===== config.mk =====
export PLATFORM = asap7
export DESIGN_NAME = lsu_axil_master_flat
export DESIGN_NICKNAME = d
export VERILOG_FILES = /design/src/rtl/lsu_pkg.sv /design/src/rtl/axil_interface_if.sv /design/src/rtl/lsu_lane_align.sv /design/src/rtl/lsu_axil_master.sv /design/src/flat_wrapper.sv
export SDC_FILE = /design/constraint.sdc
export NUM_CORES = 1
export LEC_CHECK = 0
export BUFFER_PORTS_ARGS = -buffer_cell BUFx2_ASAP7_75t_R
export CAP_MARGIN = 20
export CORE_MARGIN = 1
export CORE_UTILIZATION = 50
export CORNER = WC
export CTS_CLUSTER_DIAMETER = 10
export DETAILED_ROUTE_END_ITERATION = 8
export GPL_TIMING_DRIVEN = 0
export PLACE_DENSITY = 0.8
export RECOVER_POWER = 25
export SETUP_SLACK_MARGIN = 30.0
export SKIP_LAST_GASP = 1
export SYNTH_ARGS = -nofsm -noshare
export SYNTH_HDL_FRONTEND = slang
export SYNTH_SLANG_ARGS = --single-unit

===== constraint.sdc =====
# times in ps, capacitances in fF
create_clock -name clk -period 1360 [get_ports clk]
set_input_delay 136 -clock clk [delete_from_list [all_inputs] [get_ports clk]]
set_output_delay 136 -clock clk [all_outputs]
set_load 0.5 [all_outputs]

===== src/rtl/lsu_pkg.sv =====
// rtl/lsu_pkg.sv - shared types and lane helpers for the AXI-Lite load/store master
package lsu_pkg;

   localparam int LSU_LANES = 8;

   typedef enum logic [1:0] {
      BYTE  = 2'd0,
      HALF  = 2'd1,
      WORD  = 2'd2,
      DWORD = 2'd3
   } access_size_e;

   typedef enum logic [1:0] {
      OKAY   = 2'b00,
      EXOKAY = 2'b01,
      SLVERR = 2'b10,
      DECERR = 2'b11
   } axi_resp_e;

   typedef enum logic [2:0] {
      IDLE    = 3'd0,
      RD_ADDR = 3'd1,
      RD_DATA = 3'd2,
      WR_REQ  = 3'd3,
      WR_RESP = 3'd4,
      RESP    = 3'd5
   } lsu_state_e;

   // Low address bits that must be zero for a naturally aligned access.
   function automatic logic [2:0] size_mask(input access_size_e size);
      case (size)
         BYTE:    size_mask = 3'b000;
         HALF:    size_mask = 3'b001;
         WORD:    size_mask = 3'b011;
         default: size_mask = 3'b111;
      endcase
   endfunction

   function automatic logic [LSU_LANES-1:0] lane_mask(input access_size_e size);
      case (size)
         BYTE:    lane_mask = 8'h01;
         HALF:    lane_mask = 8'h03;
         WORD:    lane_mask = 8'h0F;
         default: lane_mask = 8'hFF;
      endcase
   endfunction

endpackage


===== src/rtl/axil_interface_if.sv =====
// rtl/axil_interface_if.sv - AXI4-Lite bundle with read/write master and slave views
interface axil_interface_if #(
   parameter int ADDR_W = 64,
   parameter int DATA_W = 64
) ();
   logic [ADDR_W-1:0]   araddr;
   logic [2:0]          arprot;
   logic                arvalid;
   logic                arready;
   logic [DATA_W-1:0]   rdata;
   logic [1:0]          rresp;
   logic                rvalid;
   logic                rready;

   logic [ADDR_W-1:0]   awaddr;
   logic [2:0]          awprot;
   logic                awvalid;
   logic                awready;
   logic [DATA_W-1:0]   wdata;
   logic [DATA_W/8-1:0] wstrb;
   logic                wvalid;
   logic                wready;
   logic [1:0]          bresp;
   logic                bvalid;
   logic                bready;

   modport rd_mst (output araddr, arprot, arvalid, rready,
                   input  arready, rdata, rresp, rvalid);
   modport wr_mst (output awaddr, awprot, awvalid, wdata, wstrb, wvalid, bready,
                   input  awready, wready, bresp, bvalid);
   modport rd_slv (input  araddr, arprot, arvalid, rready,
                   output arready, rdata, rresp, rvalid);
   modport wr_slv (input  awaddr, awprot, awvalid, wdata, wstrb, wvalid, bready,
                   output awready, wready, bresp, bvalid);
endinterface


===== src/rtl/lsu_lane_align.sv =====
// rtl/lsu_lane_align.sv - byte-lane steering for stores and extraction/extension for loads
module lsu_lane_align
   import lsu_pkg::*;
(
   input  logic [2:0]           addr_lo,
   input  access_size_e         size,
   input  logic [63:0]          st_data,
   output logic [2:0]           offset,
   output logic                 misaligned,
   output logic [LSU_LANES-1:0] wstrb,
   output logic [63:0]          wdata,
   input  logic [2:0]           ld_offset,
   input  access_size_e         ld_size,
   input  logic                 ld_unsigned,
   input  logic [63:0]          rdata,
   output logic [63:0]          ld_data
);
   logic [2:0]  mask;
   logic [63:0] shifted;

   always_comb begin
      mask       = size_mask(size);
      misaligned = |(addr_lo & mask);
      // Misaligned offsets are forced down to the natural boundary of the size.
      offset     = addr_lo & ~mask;
      wstrb      = lane_mask(size) << offset;
      wdata      = st_data << {offset, 3'b000};

      shifted = rdata >> {ld_offset, 3'b000};
      case (ld_size)
         BYTE:    ld_data = ld_unsigned ? {56'h0, shifted[7:0]}
                                        : {{56{shifted[7]}}, shifted[7:0]};
         HALF:    ld_data = ld_unsigned ? {48'h0, shifted[15:0]}
                                        : {{48{shifted[15]}}, shifted[15:0]};
         WORD:    ld_data = ld_unsigned ? {32'h0, shifted[31:0]}
                                        : {{32{shifted[31]}}, shifted[31:0]};
         default: ld_data = shifted;
      endcase
   end

endmodule


===== src/rtl/lsu_axil_master.sv =====
// rtl/lsu_axil_master.sv - single-outstanding load/store to AXI4-Lite master
// Optional LSU_MISALIGN_CHECK_EN: misaligned requests error out without bus traffic.
module lsu_axil_master
   import lsu_pkg::*;
#(
   parameter int DATA_W = 64,
   parameter int ADDR_W = 64
) (
   input  logic              clk,
   input  logic              rst,
   input  logic              req_valid,
   output logic              req_ready,
   input  logic              req_store,
   input  logic [ADDR_W-1:0] req_addr,
   input  logic [1:0]        req_size,
   input  logic              req_unsigned,
   input  logic [63:0]       req_wdata,
   output logic              rsp_valid,
   output logic [63:0]       rsp_data,
   output logic              rsp_err,
   axil_interface_if.rd_mst  axil_rd,
   axil_interface_if.wr_mst  axil_wr
);
   lsu_state_e          state;

   logic [ADDR_W-1:0]   araddr_q;
   logic                arvalid_q;
   logic                rready_q;
   logic [ADDR_W-1:0]   awaddr_q;
   logic                awvalid_q;
   logic [DATA_W-1:0]   wdata_q;
   logic [DATA_W/8-1:0] wstrb_q;
   logic                wvalid_q;
   logic                bready_q;

   logic [2:0]          ld_off_q;
   access_size_e        ld_size_q;
   logic                ld_uns_q;

   logic                rsp_valid_q;
   logic [63:0]         rsp_data_q;
   logic                rsp_err_q;

   logic [2:0]          req_off;
   logic                req_misaligned;
   logic [7:0]          st_wstrb;
   logic [63:0]         st_wdata;
   logic [63:0]         ld_data;
   logic [ADDR_W-1:0]   bus_addr;
   logic                aw_pending;
   logic                w_pending;

   lsu_lane_align u_align (
      .addr_lo     (req_addr[2:0]),
      .size        (access_size_e'(req_size)),
      .st_data     (req_wdata),
      .offset      (req_off),
      .misaligned  (req_misaligned),
      .wstrb       (st_wstrb),
      .wdata       (st_wdata),
      .ld_offset   (ld_off_q),
      .ld_size     (ld_size_q),
      .ld_unsigned (ld_uns_q),
      .rdata       (axil_rd.rdata),
      .ld_data     (ld_data)
   );

   assign bus_addr   = {req_addr[ADDR_W-1:3], 3'b000};
   assign aw_pending = awvalid_q && !axil_wr.awready;
   assign w_pending  = wvalid_q && !axil_wr.wready;

   always_ff @(posedge clk or posedge rst) begin
      if (rst) begin
         state       <= IDLE;
         araddr_q    <= '0;
         arvalid_q   <= 1'b0;
         rready_q    <= 1'b0;
         awaddr_q    <= '0;
         awvalid_q   <= 1'b0;
         wdata_q     <= '0;
         wstrb_q     <= '0;
         wvalid_q    <= 1'b0;
         bready_q    <= 1'b0;
         ld_off_q    <= 3'd0;
         ld_size_q   <= BYTE;
         ld_uns_q    <= 1'b0;
         rsp_valid_q <= 1'b0;
         rsp_data_q  <= 64'h0;
         rsp_err_q   <= 1'b0;
      end else begin
         rsp_valid_q <= 1'b0;
         unique case (state)
            IDLE: begin
               if (req_valid) begin
                  ld_off_q  <= req_off;
                  ld_size_q <= access_size_e'(req_size);
                  ld_uns_q  <= req_unsigned;
`ifdef LSU_MISALIGN_CHECK_EN
                  if (req_misaligned) begin
                     state       <= RESP;
                     rsp_valid_q <= 1'b1;
                     rsp_err_q   <= 1'b1;
                     rsp_data_q  <= 64'h0;
                  end else
`endif
                  if (req_store) begin
                     state     <= WR_REQ;
                     awaddr_q  <= bus_addr;
                     awvalid_q <= 1'b1;
                     wdata_q   <= st_wdata;
                     wstrb_q   <= st_wstrb;
                     wvalid_q  <= 1'b1;
                  end else begin
                     state     <= RD_ADDR;
                     araddr_q  <= bus_addr;
                     arvalid_q <= 1'b1;
                  end
               end
            end
            RD_ADDR: begin
               if (axil_rd.arready) begin
                  arvalid_q <= 1'b0;
                  rready_q  <= 1'b1;
                  state     <= RD_DATA;
               end
            end
            RD_DATA: begin
               if (axil_rd.rvalid) begin
                  rready_q    <= 1'b0;
                  state       <= RESP;
                  rsp_valid_q <= 1'b1;
                  rsp_err_q   <= (axil_rd.rresp != OKAY);
                  rsp_data_q  <= (axil_rd.rresp == OKAY) ? ld_data : 64'h0;
               end
            end
            WR_REQ: begin
               // AW and W complete independently; B waits for whichever finishes last.
               if (awvalid_q && axil_wr.awready) awvalid_q <= 1'b0;
               if (wvalid_q && axil_wr.wready)   wvalid_q  <= 1'b0;
               if (!aw_pending && !w_pending) begin
                  bready_q <= 1'b1;
                  state    <= WR_RESP;
               end
            end
            WR_RESP: begin
               if (axil_wr.bvalid) begin
                  bready_q    <= 1'b0;
                  state       <= RESP;
                  rsp_valid_q <= 1'b1;
                  rsp_err_q   <= (axil_wr.bresp != OKAY);
                  rsp_data_q  <= 64'h0;
               end
            end
            RESP: begin
               state      <= IDLE;
               rsp_err_q  <= 1'b0;
               rsp_data_q <= 64'h0;
            end
            default: state <= IDLE;
         endcase
      end
   end

   assign req_ready = (state == IDLE);
   assign rsp_valid = rsp_valid_q;
   assign rsp_data  = rsp_data_q;
   assign rsp_err   = rsp_err_q;

   assign axil_rd.araddr  = araddr_q;
   assign axil_rd.arprot  = 3'b000;
   assign axil_rd.arvalid = arvalid_q;
   assign axil_rd.rready  = rready_q;

   assign axil_wr.awaddr  = awaddr_q;
   assign axil_wr.awprot  = 3'b000;
   assign axil_wr.awvalid = awvalid_q;
   assign axil_wr.wdata   = wdata_q;
   assign axil_wr.wstrb   = wstrb_q;
   assign axil_wr.wvalid  = wvalid_q;
   assign axil_wr.bready  = bready_q;

endmodule


===== src/flat_wrapper.sv =====
// flat-port wrapper written by rule: the top's interface ports become plain ports
module lsu_axil_master_flat import lsu_pkg::*;
#(
   parameter int DATA_W = 64,
   parameter int ADDR_W = 64
)
  (clk, rst, req_valid, req_ready, req_store, req_addr, req_size, req_unsigned, req_wdata, rsp_valid, rsp_data, rsp_err, axil_rd_araddr, axil_rd_arprot, axil_rd_arvalid, axil_rd_rready, axil_rd_arready, axil_rd_rdata, axil_rd_rresp, axil_rd_rvalid, axil_wr_awaddr, axil_wr_awprot, axil_wr_awvalid, axil_wr_wdata, axil_wr_wstrb, axil_wr_wvalid, axil_wr_bready, axil_wr_awready, axil_wr_wready, axil_wr_bresp, axil_wr_bvalid);
  axil_interface_if #(.ADDR_W(ADDR_W), .DATA_W(DATA_W)) axil_rd_i ();
  axil_interface_if #(.ADDR_W(ADDR_W), .DATA_W(DATA_W)) axil_wr_i ();
  input  logic clk;
  input  logic rst;
  input  logic req_valid;
  output logic req_ready;
  input  logic req_store;
  input  logic [ADDR_W-1:0] req_addr;
  input  logic [1:0] req_size;
  input  logic req_unsigned;
  input  logic [63:0] req_wdata;
  output logic rsp_valid;
  output logic [63:0] rsp_data;
  output logic rsp_err;
  output wire logic [$bits(axil_rd_i.araddr)-1:0] axil_rd_araddr;
  output wire logic [$bits(axil_rd_i.arprot)-1:0] axil_rd_arprot;
  output wire logic [$bits(axil_rd_i.arvalid)-1:0] axil_rd_arvalid;
  output wire logic [$bits(axil_rd_i.rready)-1:0] axil_rd_rready;
  input wire logic [$bits(axil_rd_i.arready)-1:0] axil_rd_arready;
  input wire logic [$bits(axil_rd_i.rdata)-1:0] axil_rd_rdata;
  input wire logic [$bits(axil_rd_i.rresp)-1:0] axil_rd_rresp;
  input wire logic [$bits(axil_rd_i.rvalid)-1:0] axil_rd_rvalid;
  output wire logic [$bits(axil_wr_i.awaddr)-1:0] axil_wr_awaddr;
  output wire logic [$bits(axil_wr_i.awprot)-1:0] axil_wr_awprot;
  output wire logic [$bits(axil_wr_i.awvalid)-1:0] axil_wr_awvalid;
  output wire logic [$bits(axil_wr_i.wdata)-1:0] axil_wr_wdata;
  output wire logic [$bits(axil_wr_i.wstrb)-1:0] axil_wr_wstrb;
  output wire logic [$bits(axil_wr_i.wvalid)-1:0] axil_wr_wvalid;
  output wire logic [$bits(axil_wr_i.bready)-1:0] axil_wr_bready;
  input wire logic [$bits(axil_wr_i.awready)-1:0] axil_wr_awready;
  input wire logic [$bits(axil_wr_i.wready)-1:0] axil_wr_wready;
  input wire logic [$bits(axil_wr_i.bresp)-1:0] axil_wr_bresp;
  input wire logic [$bits(axil_wr_i.bvalid)-1:0] axil_wr_bvalid;
  assign axil_rd_araddr = axil_rd_i.araddr;
  assign axil_rd_arprot = axil_rd_i.arprot;
  assign axil_rd_arvalid = axil_rd_i.arvalid;
  assign axil_rd_rready = axil_rd_i.rready;
  assign axil_rd_i.arready = axil_rd_arready;
  assign axil_rd_i.rdata = axil_rd_rdata;
  assign axil_rd_i.rresp = axil_rd_rresp;
  assign axil_rd_i.rvalid = axil_rd_rvalid;
  assign axil_wr_awaddr = axil_wr_i.awaddr;
  assign axil_wr_awprot = axil_wr_i.awprot;
  assign axil_wr_awvalid = axil_wr_i.awvalid;
  assign axil_wr_wdata = axil_wr_i.wdata;
  assign axil_wr_wstrb = axil_wr_i.wstrb;
  assign axil_wr_wvalid = axil_wr_i.wvalid;
  assign axil_wr_bready = axil_wr_i.bready;
  assign axil_wr_i.awready = axil_wr_awready;
  assign axil_wr_i.wready = axil_wr_wready;
  assign axil_wr_i.bresp = axil_wr_bresp;
  assign axil_wr_i.bvalid = axil_wr_bvalid;
  lsu_axil_master #(.DATA_W(DATA_W), .ADDR_W(ADDR_W)) u_core (.clk(clk), .rst(rst), .req_valid(req_valid), .req_ready(req_ready), .req_store(req_store), .req_addr(req_addr), .req_size(req_size), .req_unsigned(req_unsigned), .req_wdata(req_wdata), .rsp_valid(rsp_valid), .rsp_data(rsp_data), .rsp_err(rsp_err), .axil_rd(axil_rd_i), .axil_wr(axil_wr_i));
endmodule

Yosys cells after proc, flatten, opt, wreduce, memory -nomap -nowiden
Cells that the tools add are included.
- equality and inequality tests: 18
- reductions and logical operators: 30
- mux-type cells: 39
- shifts and indexed selects: 3
- bitwise gates (word level): 3
- operators with widths (kind ; number):
    2-to-1 mux 64 bit ; 6
    case mux 64 bit (3 select lines) ; 2
    << shifter 64 x 6 -> 64 bit ; 1
    right shift 64 x 6 -> 64 bit ; 1
    case mux 8 bit (3 select lines) ; 1
    2-to-1 mux 1 bit ; 15
    2-to-1 mux 3 bit ; 5
    case mux 3 bit (5 select lines) ; 1
    AND reduction 3 bit ; 5
    case mux 1 bit (2 select lines) ; 6
    AND reduction 4 bit ; 3
    nonzero test 2 bit ; 6
    != test 2 bit, second input constant ; 5
    case mux 3 bit (3 select lines) ; 1
    != test 2 x 1 -> 1 bit, second input constant ; 4
    << shifter 8 x 3 -> 8 bit ; 1
    == test 3 x 2 -> 1 bit, second input constant ; 2
    == test 3 bit, second input constant ; 2
    logical NOT 2 bit ; 3
    logical AND 1 bit ; 5
    AND reduction 5 bit ; 1
    == test 2 x 1 -> 1 bit, second input constant ; 2
    == test 2 bit, second input constant ; 2
    logical NOT 1 bit ; 4
    9 further kinds ; 9
- register bits: 274
- output and inout bits: 278
- logic and storage cells: 109

Depth between registers and ports, before layout
Gate-level depths: netlist (run 1).
- word-level depth: 6
- mapped depth: 10

Cells and area by module
A second synthesis (run 1) with hierarchy kept.
- cell total of the unflattened synthesis: 2008
- area, all modules: 255.908 µm²
- modules (own cells, without submodules) (module ; sequential area each (µm²) ; times used ; area each (µm²) ; cells each):
    lsu_axil_master ; 103.868 ; 1 ; 182.323 ; 1250
    lsu_lane_align ; 0.000 ; 1 ; 73.585 ; 758

Worst setup path before layout (run 1)
No wires, ideal clock.
- path type: input -> register
- start point: input port req_size[1]
- end point: register u_core.wdata_q[63] (netlist: u_core.axil_wr.wdata[63])
- setup slack: 844.8 ps
- cell stages on the path: 9
- required time: 1324.1 ps
- setup time: 35.9 ps
- arrival: 479.3 ps
- path through: BUFx3 > INVx1 > AND3x1 > BUFx3 > BUFx2 > AND2x2 > AO21x1 > AO21x1 > OA222x2
- cells in the longest elaborated chain, start to end: 5
- elaborated cells on any way between the ends: 7
- classes of those cells: eq/ne (2); shift (1); mux (1); bitwise (2); reduce/logical (1)
- ends and longest elaborated chain (element ; RTL line ; text):
    start, declared ; flat_wrapper.sv:16 ; input logic [1:0] req_size;
    == test 2 bit, or another cell as far along ; lsu_pkg.sv:31 ; case (size)
    case mux 3 bit (3 select lines) * ; lsu_pkg.sv:31 ;
    inverter 3 bit * ; lsu_lane_align.sv:25 ; offset = addr_lo & ~mask;
    AND 3 bit * ; lsu_lane_align.sv:25 ;
    << shifter 64 x 6 -> 64 bit * ; lsu_lane_align.sv:27 ; wdata = st_data << {offset, 3'b000};
    end signal, assigned ; lsu_axil_master.sv:110 ; wdata_q <= st_wdata;
    end, declared ; lsu_axil_master.sv:31 ; logic [DATA_W-1:0] wdata_q;
Every way passes the cells marked *; elsewhere a longest branch is shown, timed or not.
A chain may end at the register's enable or synchronous reset.

Worst setup path after layout (run 1)
- start point: register u_core.state[1]
- end point: register u_core.awaddr_q[63] (netlist: u_core.axil_wr.awaddr[63])
- cells in the longest elaborated chain, start to end: 2
- ends and longest elaborated chain (element ; RTL line ; text):
    start, declared ; lsu_axil_master.sv:24 ; lsu_state_e state;
    start signal, assigned ; lsu_axil_master.sv:74 ; state <= IDLE;
    start signal, assigned ; lsu_axil_master.sv:107 ; state <= WR_REQ;
    start signal, assigned ; lsu_axil_master.sv:114 ; state <= RD_ADDR;
    logical NOT 3 bit ; lsu_axil_master.sv:92 ; unique case (state)
    AND reduction 3 bit (no source line) ; -- ;
    end signal, assigned ; lsu_axil_master.sv:108 ; awaddr_q <= bus_addr;
    end, declared ; lsu_axil_master.sv:29 ; logic [ADDR_W-1:0] awaddr_q;
No other way between the ends.

==> results of run 1 <==
==> cells in the final DEF, fill, tap and decap left out, types with 12 or more instances in the layout <==
master	count
BUFx2	622
INVx1	319
DFFASRHQNx1	274
TIEHIx1	274
AO21x1	196
OA21x2	157
NAND2x1	138
AND2x2	106
OAI22x1	60
OA211x2	56
AND4x1	39
AND3x1	31
OR2x2	31
OR3x1	30
AO22x1	29
AO221x1	25
AO32x1	20
OA22x2	20
AOI22x1	19
AOI21x1	18
OAI21x1	18
BUFx3	16
NOR2x1	16
BUFx16f	16
AOI211x1	14
TIELOx1	12
==> cell families after synthesis <==
| kind of cell | count (synthesis) | share of synthesized area [%] |
|---|---|---|
| AO/OA/AOI/OAI | 649 | 30.8 |
| AND/OR/NAND/NOR | 395 | 14.7 |
| flip-flops | 274 | 43.4 |
| other | 2 | 0.0365 |
| buffers and inverters | 486 | 11.1 |
==> where the power goes <==
group	switching, mW	internal (mW)	leakage (nW)
Combinational	0.270	0.301	2210
Clock	0.0710	0.0794	153
Sequential	0.0495	0.317	655
==> final cells by class <==
cell class | count | area [um^2]
fill | 2551 | 173
multi-input combinational | 1044 | 109
sequential | 274 | 104
timing repair buffer | 477 | 34.8
inverter | 321 | 14.1
buffer | 165 | 12.6
tie | 286 | 12.5
clock buffer | 23 | 6.28
tap | 160 | 4.67
clock inverter | 9 | 1.01
==> worst max path at each step <==
stage / endpoint / slack, ps / cells past startpoint
2_1_floorplan: u_core.axil_rd.araddr[10] / 571 / 1
3_3_place_gp: u_core.axil_wr.wdata[21] / 335 / 2
3_5_place_dp: u_core.axil_wr.awaddr[6] / 795 / 8
4_1_cts: u_core.axil_wr.awaddr[6] / 785 / 8
5_1_grt: u_core.axil_wr.awaddr[63] / 761 / 8
6_report: u_core.axil_wr.awaddr[63] / 791 / 8
==> per-layer routing <==
metal | vias to the layer above | share of wire, %
M1 | 7330 | -
M2 | 11100 | 29
M3 | 2062 | 49
M4 | 419 | 16
M5 | 2 | 6.2
M6 | 0 | 0
M7 | - | 0
==> state kept, by name, indices dropped and copies added, names as in the netlist <==
signal                  flops
u_core.axil_rd.rready       1
u_core.axil_wr.wdata       64
u_core.ld_off_q             3
u_core.rsp_data            64
u_core.ld_size_q            2
u_core.axil_rd.arvalid      1
u_core.ld_uns_q             1
u_core.axil_rd.araddr      61
u_core.axil_wr.awvalid      1
u_core.axil_wr.wstrb        8
u_core.axil_wr.wvalid       1
u_core.state                3
u_core.axil_wr.bready       1
u_core.axil_wr.awaddr      61
u_core.rsp_valid            1
u_core.rsp_err              1
==> worst register-to-register path: stages (launching register included) <==
cell         delay, ps
DFFASRHQNx1         94
BUFx3               47
AND3x1              32
BUFx3               37
AND2x2              52
NAND2x1             90
BUFx2               80
BUFx2               60
OA21x2              44
==> metrics.cfg, run 1 <==
[logic_synthesis]
synth_ff_type=DFFASRHQNx1
ys_warn_count=1
synth_most_common_cell=INVx1
synth_top_area_share_pct=43.4
ys_ff_latch=274
synthCells=1806
ys_top_cells_by_count=INVx1 (319), DFFASRHQNx1 (274), AO21x1 (196)
ys_top_cells_by_area=DFFASRHQNx1 (43%), AO21x1 (7.2%), OA21x2 (6.7%)
synth_cell_type_count=37
ys_async_sr_fraction_pct=100
yosys.area.top_type=DFFASRHQNx1
post_synth.cell_area_avg_um2=0.133
yosysSeqAreaShare_pct=43.4
synthesis.area_um2=240

[clock_network]
cts_buffers=18
root_buffer=BUFx8
clock_latency_ps=125
h-tree-depth=1
cts_num_sinks=274
cts_max_path_buffers=3
post-cts-setup-buffers=0
path_clk_slew_ps=23
ctsResizeCount=0
holdBufCountCts=0
cts_tree=built

[pwr]
leakage_nw=3010
power_mw=1.09
ir_worst_vdd_v=0.00239
power_density_nw_per_um2=3650

[global_routing]
grt_pass1_vias=19200
overflow=0
m4_usage_pct=5.75
gr-usage-m3_pct=31.6
grt_pass1_wl_um=10800
grt-busiest-layer=M2
use_m2_pct=31.6
grt_max_degree=58
grt_util_all_layers_pct=15.1

[drt]
drc=0
vias_per_cell=7.56
drt_iter0_markers=591
drt-total-wl_um=7400
wl_m3_um=3620
routedLengthm2_um=2130
dr.pass1.iters=4
wl_m4_um=1190
ant_nets=0
wl_per_cell_um=2.68
vias=20900

[sta]
clock_skew_ps=10.1
finalHoldViolations=0
drv_slew=260
period_share_pct=41.8
finalCriticalPeriod_ps=569
worst_hold_slack_ps=29.3
worstMarginPinSlew_ps=399
tns_ps=0
layout_setup_ws_ps=791
slew_headroom_pct=-24.6
max_freq_ghz=1.76
finalSetupViolations=0
rsz0062_at_grt=no

[critical_path]
timing.rr.end=u_core.axil_wr.awaddr[63]
slowest_stage=DFFASRHQNx1
end_kind=flop
rr_startpoint=u_core.state[1]
crit_chain=BUFx3 > AND3x1 > BUFx3 > AND2x2 > NAND2x1 > BUFx2 > BUFx2 > OA21x2
cp_max_fo=10
r2r_slack_ps=791
worstPathRequired_ps=1449
crit_start=u_core.state[1]
cp-start-kind=flop
critPathBufInv=4
ff2ff_path_depth=8
slowest_delay_ps=94
crit_type=flop to flop
critPathArrivalTime_ps=657
crit_family=buffers and inverters

[die]
start_util_pct=50.8
ioPinCount=486
fp.dieW_um=23.9
die_h_um=23.9
coreArea_um2=471
die_area_um2=571
num_rows=80

[worst_hold_path]
hold-path-endpoint=u_core.axil_wr.wvalid
hp-class=primary input to flop
hp-start=axil_wr_wready
hold_depth=2

[layout]
fin_area_um2=299
diodes=0
drive_above_1_share_pct=40.9
fin_util_pct=63.4
final_cells=2759
syn_to_final_growth_pct=24.7
layout.nets=2795

[outcome]
outcome=complete, but fails checks
violations=max-slew violations

[placement]
dp_cells=2727
io_buffers=472
gp_congestion=0.654
place_area_um2=293
dpl.hpwl_um=5990
pre_cts_ws_ps=795

[job]
drv_cap=0

(Power assumes the default switching activity.)
==> inputs of run 2 (changes only) <==
- clock period: 1360 -> 510 ps (I/O delays scaled with it)
==> run 2 against run 1 <==
  * The flow still finishes with violations (max-slew violations)
  * Sequential share of layout area shrank 2.0 points
  * Clock skew increased by 2.1 ps
  * Cell count up 7.2%
  * First-iteration DRC count rose by 3.0%
  * Global-route usage increased by 0.55 points
  * Clock power grew to 2.8 times the previous value
  * Core utilization rose by 3.8 points
  * Power grew to 2.7 times the previous value
  * Combinational power rose to 2.8 times the previous value
  * Routed wire length rose by 3.2%
  * Sequential power grew to 2.7 times the previous value
  * Largest power group unchanged
==> metrics.cfg, run 2 (same netlist as run 1, synthesis figures left out) <==
[sta]
drv_slew=201  ; -23%
finalHoldViolations=0  ; unchanged
worstMarginPinSlew_ps=724  ; +325 ps
max_freq_ghz=2.06  ; +17%
finalCriticalPeriod_ps=486  ; -82.1 ps
period_share_pct=95.4  ; +54 points
rsz0062_at_grt=yes
finalSetupViolations=0  ; unchanged
layout_setup_ws_ps=23.6  ; -768 ps
clock_skew_ps=12.2  ; +2.12 ps
slew_headroom_pct=-126  ; -100 points

[die]
die_area_um2=571  ; unchanged
fp.dieW_um=23.9  ; unchanged
start_util_pct=50.8  ; unchanged
die_h_um=23.9  ; unchanged
coreArea_um2=471  ; unchanged
num_rows=80  ; unchanged
ioPinCount=486  ; unchanged

[pwr]
power_mw=2.99  ; +170%
power_density_nw_per_um2=9440  ; +160%
ir_worst_vdd_v=0.00616  ; +160%
leakage_nw=3300  ; +9.6%

[drt]
vias=22000  ; +5.5%
drc=0  ; unchanged
drt-total-wl_um=7640  ; +3.2%
wl_per_cell_um=2.58  ; -3.7%
ant_nets=0  ; unchanged
vias_per_cell=7.44  ; -1.6%
drt_iter0_markers=609  ; +3.0%
dr.pass1.iters=4  ; unchanged

[layout]
fin_util_pct=67.2  ; +3.8 points
syn_to_final_growth_pct=32.1
mostFrequentLayoutCells=BUFx2 (784), INVx1 (317), DFFASRHQNx1 (274), TIEHIx1 (274), AO21x1 (194)
num-fill-cells=2277  ; -11%
diodes=0  ; unchanged
drive_above_1_share_pct=45.4  ; +4.5 points
layout.nets=2992  ; +7.0%
multi_input_area_um2=109  ; +0.51%
final_common_cell=BUFx2
regArea_um2=104  ; unchanged

[critical_path]
timing.rr.end=u_core.rsp_data[23]
crit_start=u_core.ld_off_q[1]
critPathArrivalTime_ps=582  ; -75 ps
crit_type=flop to flop
rr_startpoint=u_core.ld_off_q[1]
end_kind=flop
ff2ff_path_depth=9  ; +1
worstPathRequired_ps=605  ; -843 ps
r2r_slack_ps=24  ; -768 ps
cp-endpoint=u_core.rsp_data[23]
cp_max_fo=10  ; unchanged
cp-start-kind=flop

[global_routing]
grt_pass1_wl_um=11200  ; +3.8%
grt_pass1_vias=20300  ; +6.0%
overflow=0  ; unchanged
grt_max_degree=99  ; +71%
grt_util_all_layers_pct=15.7  ; +0.55 points

[clock_network]
clock_latency_ps=130  ; +5 ps
cts_max_path_buffers=3  ; unchanged
path_clk_slew_ps=22  ; about the same
cts_num_sinks=274  ; unchanged
h-tree-depth=1  ; unchanged
cts_buffers=19  ; +1
cts_tree=built
root_buffer=BUFx8

[placement]
gp_congestion=0.663  ; +1.4%
dpl.hpwl_um=5940  ; -0.84%
io_buffers=472  ; unchanged
pre_cts_ws_ps=-55.6  ; -851 ps

[outcome]
violations=max-slew violations
outcome=complete, but fails checks

[worst_hold_path]
hp-start=req_wdata[37]
hp-class=primary input to flop

[job]
drv_cap=0  ; unchanged

==> run 2: cell types whose count changed in the layout (fill, tap and decap cells not counted), sizes merged <==
cell	change
INV	-5
CKINVDC	+3
BUF	+200
==> run 2: worst min-delay path by stage <==
stage | to | slack, ps | depth (start not counted)
floorplan | u_core.axil_wr.awvalid | 45 | 1
global placement | u_core.axil_wr.wvalid | 76 | 2
detailed placement | u_core.axil_wr.wvalid | 76 | 2
CTS | u_core.axil_wr.wdata[53] | 0.2 | 4
global route | u_core.axil_wr.wdata[52] | 2 | 4
finish | u_core.axil_wr.wdata[53] | 6 | 4
==> run 2: area by class of cell <==
cell class                      count  area share (%)
Buffer                            165            4.44
Clock buffer                       27            2.14
Clock inverter                      7           0.475
Inverter                          321            4.51
Multi-Input combinational cell   1044            34.6
Sequential cell                   274            32.8
Tap cell                          160            1.47
Tie cell                          286            3.95
Timing Repair Buffer              673            15.6
==> run 2: worst max-delay path, stage by stage (launching register included) <==
cell and delay [ps]:
DFFASRHQNx1 86, BUFx6f 35, INVx3 17, AND2x2 40, AO32x1 56, OR5x1 72, BUFx6f 40, AOI21x1 33
BUFx6f 39, AO221x2 33
==> run 2: where the power goes <==
group	internal [mW]	switching (mW)	leakage, nW	total (mW)
sequential	0.845	0.133	655	0.979
combinational	0.847	0.740	2490	1.59
clock	0.226	0.194	161	0.420
total	1.92	1.07	3300	2.99
==> run 2: per-layer routing <==
metal  part of all wire [%]  routed length [um]  global-route usage (%)  vias up
M6                     0.10                   8                   0.164        2
M3                       50                3800                    33.4     2269
M4                       16                1210                    5.21      445
M1                        -                   -                       -     7725
M2                       28                2160                    33.0    11600
M5                      6.0                 456                    4.88        6
M7                    0.013                   1                       0        -
==> run 2: repair_timing <==
action / CTS / global route
hold endpoints to repair: 207 / 0
setup buffers: 15 / 10
cloned: 1 / 1
endpoints found under the setup margin: 246 / 156
hold buffers: 171 / 0
pin swaps: 5 / 4
resized for setup: 37 / 29
==> run 2: metrics by stage <==
stage | instances | cell area, um^2 | hold WS (ps) | setup TNS (ps)
floorplan | 2090 | 252 | 44.9 | 0
global placement | 2722 | 291 | 76.0 | -36014
detailed placement | 2725 | 293 | 75.9 | -3007
CTS | 2946 | 316 | 0.236 | 0
global route | 2957 | 316 | 1.52 | 0
finish | 2957 | 316 | 5.52 | 0
==> inputs of run 3 (changes only) <==
- CAP_MARGIN: 20 -> unset
- CORE_MARGIN: 1 -> 2
- GPL_TIMING_DRIVEN: 0 -> unset
==> run 3 against run 2 <==
  * Fmax is 4.0% lower
  * Largest power group unchanged
  * Global-route usage is 2.6 points lower
  * Critical path depth is 2 lower
  * Cell area is 3.1% lower
  * Clock skew is 1.1 ps higher
  * Combinational power is 4% lower
  * The flow still finishes with violations (max-slew violations)
  * Sequential share of layout area is 1.0 points higher
==> metrics.cfg, run 3 (same netlist as run 1, synthesis figures left out) <==
[drt]
vias_per_cell=7.44  ; about the same
drt-total-wl_um=7670  ; +0.42%
vias=21100  ; -4.2%
drt_iter0_markers=656  ; +7.7%
ant_nets=0  ; unchanged
dr.pass1.iters=4  ; unchanged
drc=0  ; unchanged
wl_per_cell_um=2.71  ; +4.9%

[global_routing]
grt_pass1_vias=19100  ; -6.0%
grt_pass1_wl_um=11300  ; +0.25%
overflow=0  ; unchanged
grt_max_degree=70  ; -29%
grt_util_all_layers_pct=13.1  ; -2.6 points

[outcome]
violations=max-slew violations
outcome=complete, but fails checks

[job]
drv_cap=0  ; unchanged

[sta]
clock_skew_ps=13.3  ; +1.07 ps
period_share_pct=99.4  ; +4.0 points
finalSetupViolations=0  ; unchanged
layout_setup_ws_ps=3.25  ; -20.3 ps
drv_slew=70  ; -65%
max_freq_ghz=1.97  ; -4.0%
tns_ps=0  ; unchanged
worstMarginPinSlew_ps=508  ; -216 ps
finalHoldViolations=0  ; unchanged
slew_headroom_pct=-58.6  ; +67 points
finalCriticalPeriod_ps=507  ; +20.3 ps
rsz0062_at_grt=yes

[layout]
final_cells=2832  ; -4.2%
layout.nets=2868  ; -4.1%
diodes=0  ; unchanged
drive_above_1_share_pct=42.6  ; -2.7 points
fin_area_um2=307  ; -3.1%
syn_to_final_growth_pct=28.0
mostFrequentLayoutCells=BUFx2 (678), INVx1 (318), DFFASRHQNx1 (274), TIEHIx1 (274), AO21x1 (195)
final_common_cell=BUFx2

[pwr]
power_density_nw_per_um2=9540  ; +1.0%
power_mw=2.93  ; -2.1%
leakage_nw=3100  ; -6.2%
ir_worst_vdd_v=0.00564  ; -8.4%

[clock_network]
h-tree-depth=1  ; unchanged
path_clk_slew_ps=27  ; +5 ps
cts_buffers=18  ; -1
clock_latency_ps=127  ; -2 ps
cts_num_sinks=274  ; unchanged
root_buffer=BUFx8
cts_max_path_buffers=3  ; unchanged
cts_tree=built

[placement]
io_buffers=473  ; +0.21%
pre_cts_ws_ps=0.0887  ; +55.7 ps
place_area_um2=285  ; -2.5%
dpl.hpwl_um=5750  ; -3.1%
dp_cells=2622  ; -3.8%
gp_congestion=0.616  ; -7.2%

[critical_path]
r2r_slack_ps=3  ; -20 ps
cp_max_fo=33  ; +23
crit_type=flop to flop
rr_startpoint=u_core.ld_off_q[1]
ff2ff_path_depth=7  ; -2
worstPathRequired_ps=592  ; -13 ps
timing.rr.end=u_core.rsp_data[62]
cp-start-kind=flop
end_kind=flop
critPathArrivalTime_ps=589  ; +7 ps

[die]
ioPinCount=486  ; unchanged
start_util_pct=50.8  ; unchanged
fp.dieW_um=25.9  ; +8.4%
coreArea_um2=471  ; unchanged
die_h_um=25.9  ; +8.4%
num_rows=80  ; unchanged
die_area_um2=670  ; +17%

[worst_hold_path]
hp-class=primary input to flop
hold_depth=4  ; unchanged
hp-start=req_wdata[19]
hold-path-endpoint=u_core.axil_wr.wdata[27]

## run 3: changes by cell type in the layout (fill, tap and decap cells not counted), sizes merged
cell  delta
BUF    -123
INV      -2
## run 3: worst max path at each step
stage,depth (start not counted),to,slack [ps],startpoint
finish,7,u_core.rsp_data[62],3,u_core.ld_off_q[1]
global route,9,u_core.rsp_data[61],3,u_core.ld_off_q[1]
CTS,8,u_core.rsp_data[55],19,u_core.ld_off_q[0]
detailed placement,7,u_core.rsp_data[43],0.09,u_core.ld_off_q[1]
global placement,7,u_core.rsp_data[63],13,u_core.ld_off_q[1]
floorplan,1,u_core.axil_rd.araddr[10],32,rst
## run 3: final cells by class
| cell class | instances | area [um^2] |
|---|---|---|
| sequential | 274 | 104 |
| tap | 160 | 4.67 |
| fill | 2280 | 165 |
| inverter | 321 | 14.1 |
| tie | 286 | 12.5 |
| clock inverter | 5 | 1.15 |
| clock buffer | 27 | 6.94 |
| timing repair buffer | 715 | 54.2 |
| multi-input combinational | 1044 | 109 |
## run 3: where the power goes
part	switching, mW	internal, mW
clock	0.187	0.227
combinational	0.718	0.810
sequential	0.137	0.844
total	1.04	1.88
## run 3: timing repair
action                                 CTS  global route
cloned                                   0             1
gates resized for setup                  6            12
hold buffers                           164             2
endpoints found under the hold margin  225             2
setup endpoints to repair               88            89
setup buffers                            7             4
## run 3: worst max-delay path, stage by stage, from the launching register on
cell and delay, ps:
DFFASRHQNx1 121, BUFx3 48, AND2x2 34, AO32x1 52, OR5x1 82, BUFx6f 51
AND4x1 39, OAI22x1 21
## run 3: routing by layer
metal  routed length [um]  global-route usage, %  vias up  share of wire, %
M1                      -                      -     7476                 -
M2                   2130                   25.7    11100                28
M3                   3820                   27.9     2059                50
M4                   1200                   5.64      415                16
M5                    517                   4.72        0               6.7
M6                      0                      0        0                 0
M7                      0                      0        -                 0
## run 3: through the flow
| step | hold slack [ps] | util (%) |
|---|---|---|
| after floorplan | 44.9 | - |
| after global placement | 74.4 | 60.5 |
| after detailed placement | 75.3 | 60.5 |
| after CTS | 0.342 | 65.0 |
| after global routing | 1.79 | 65.1 |
| final | 2.91 | 65.1 |
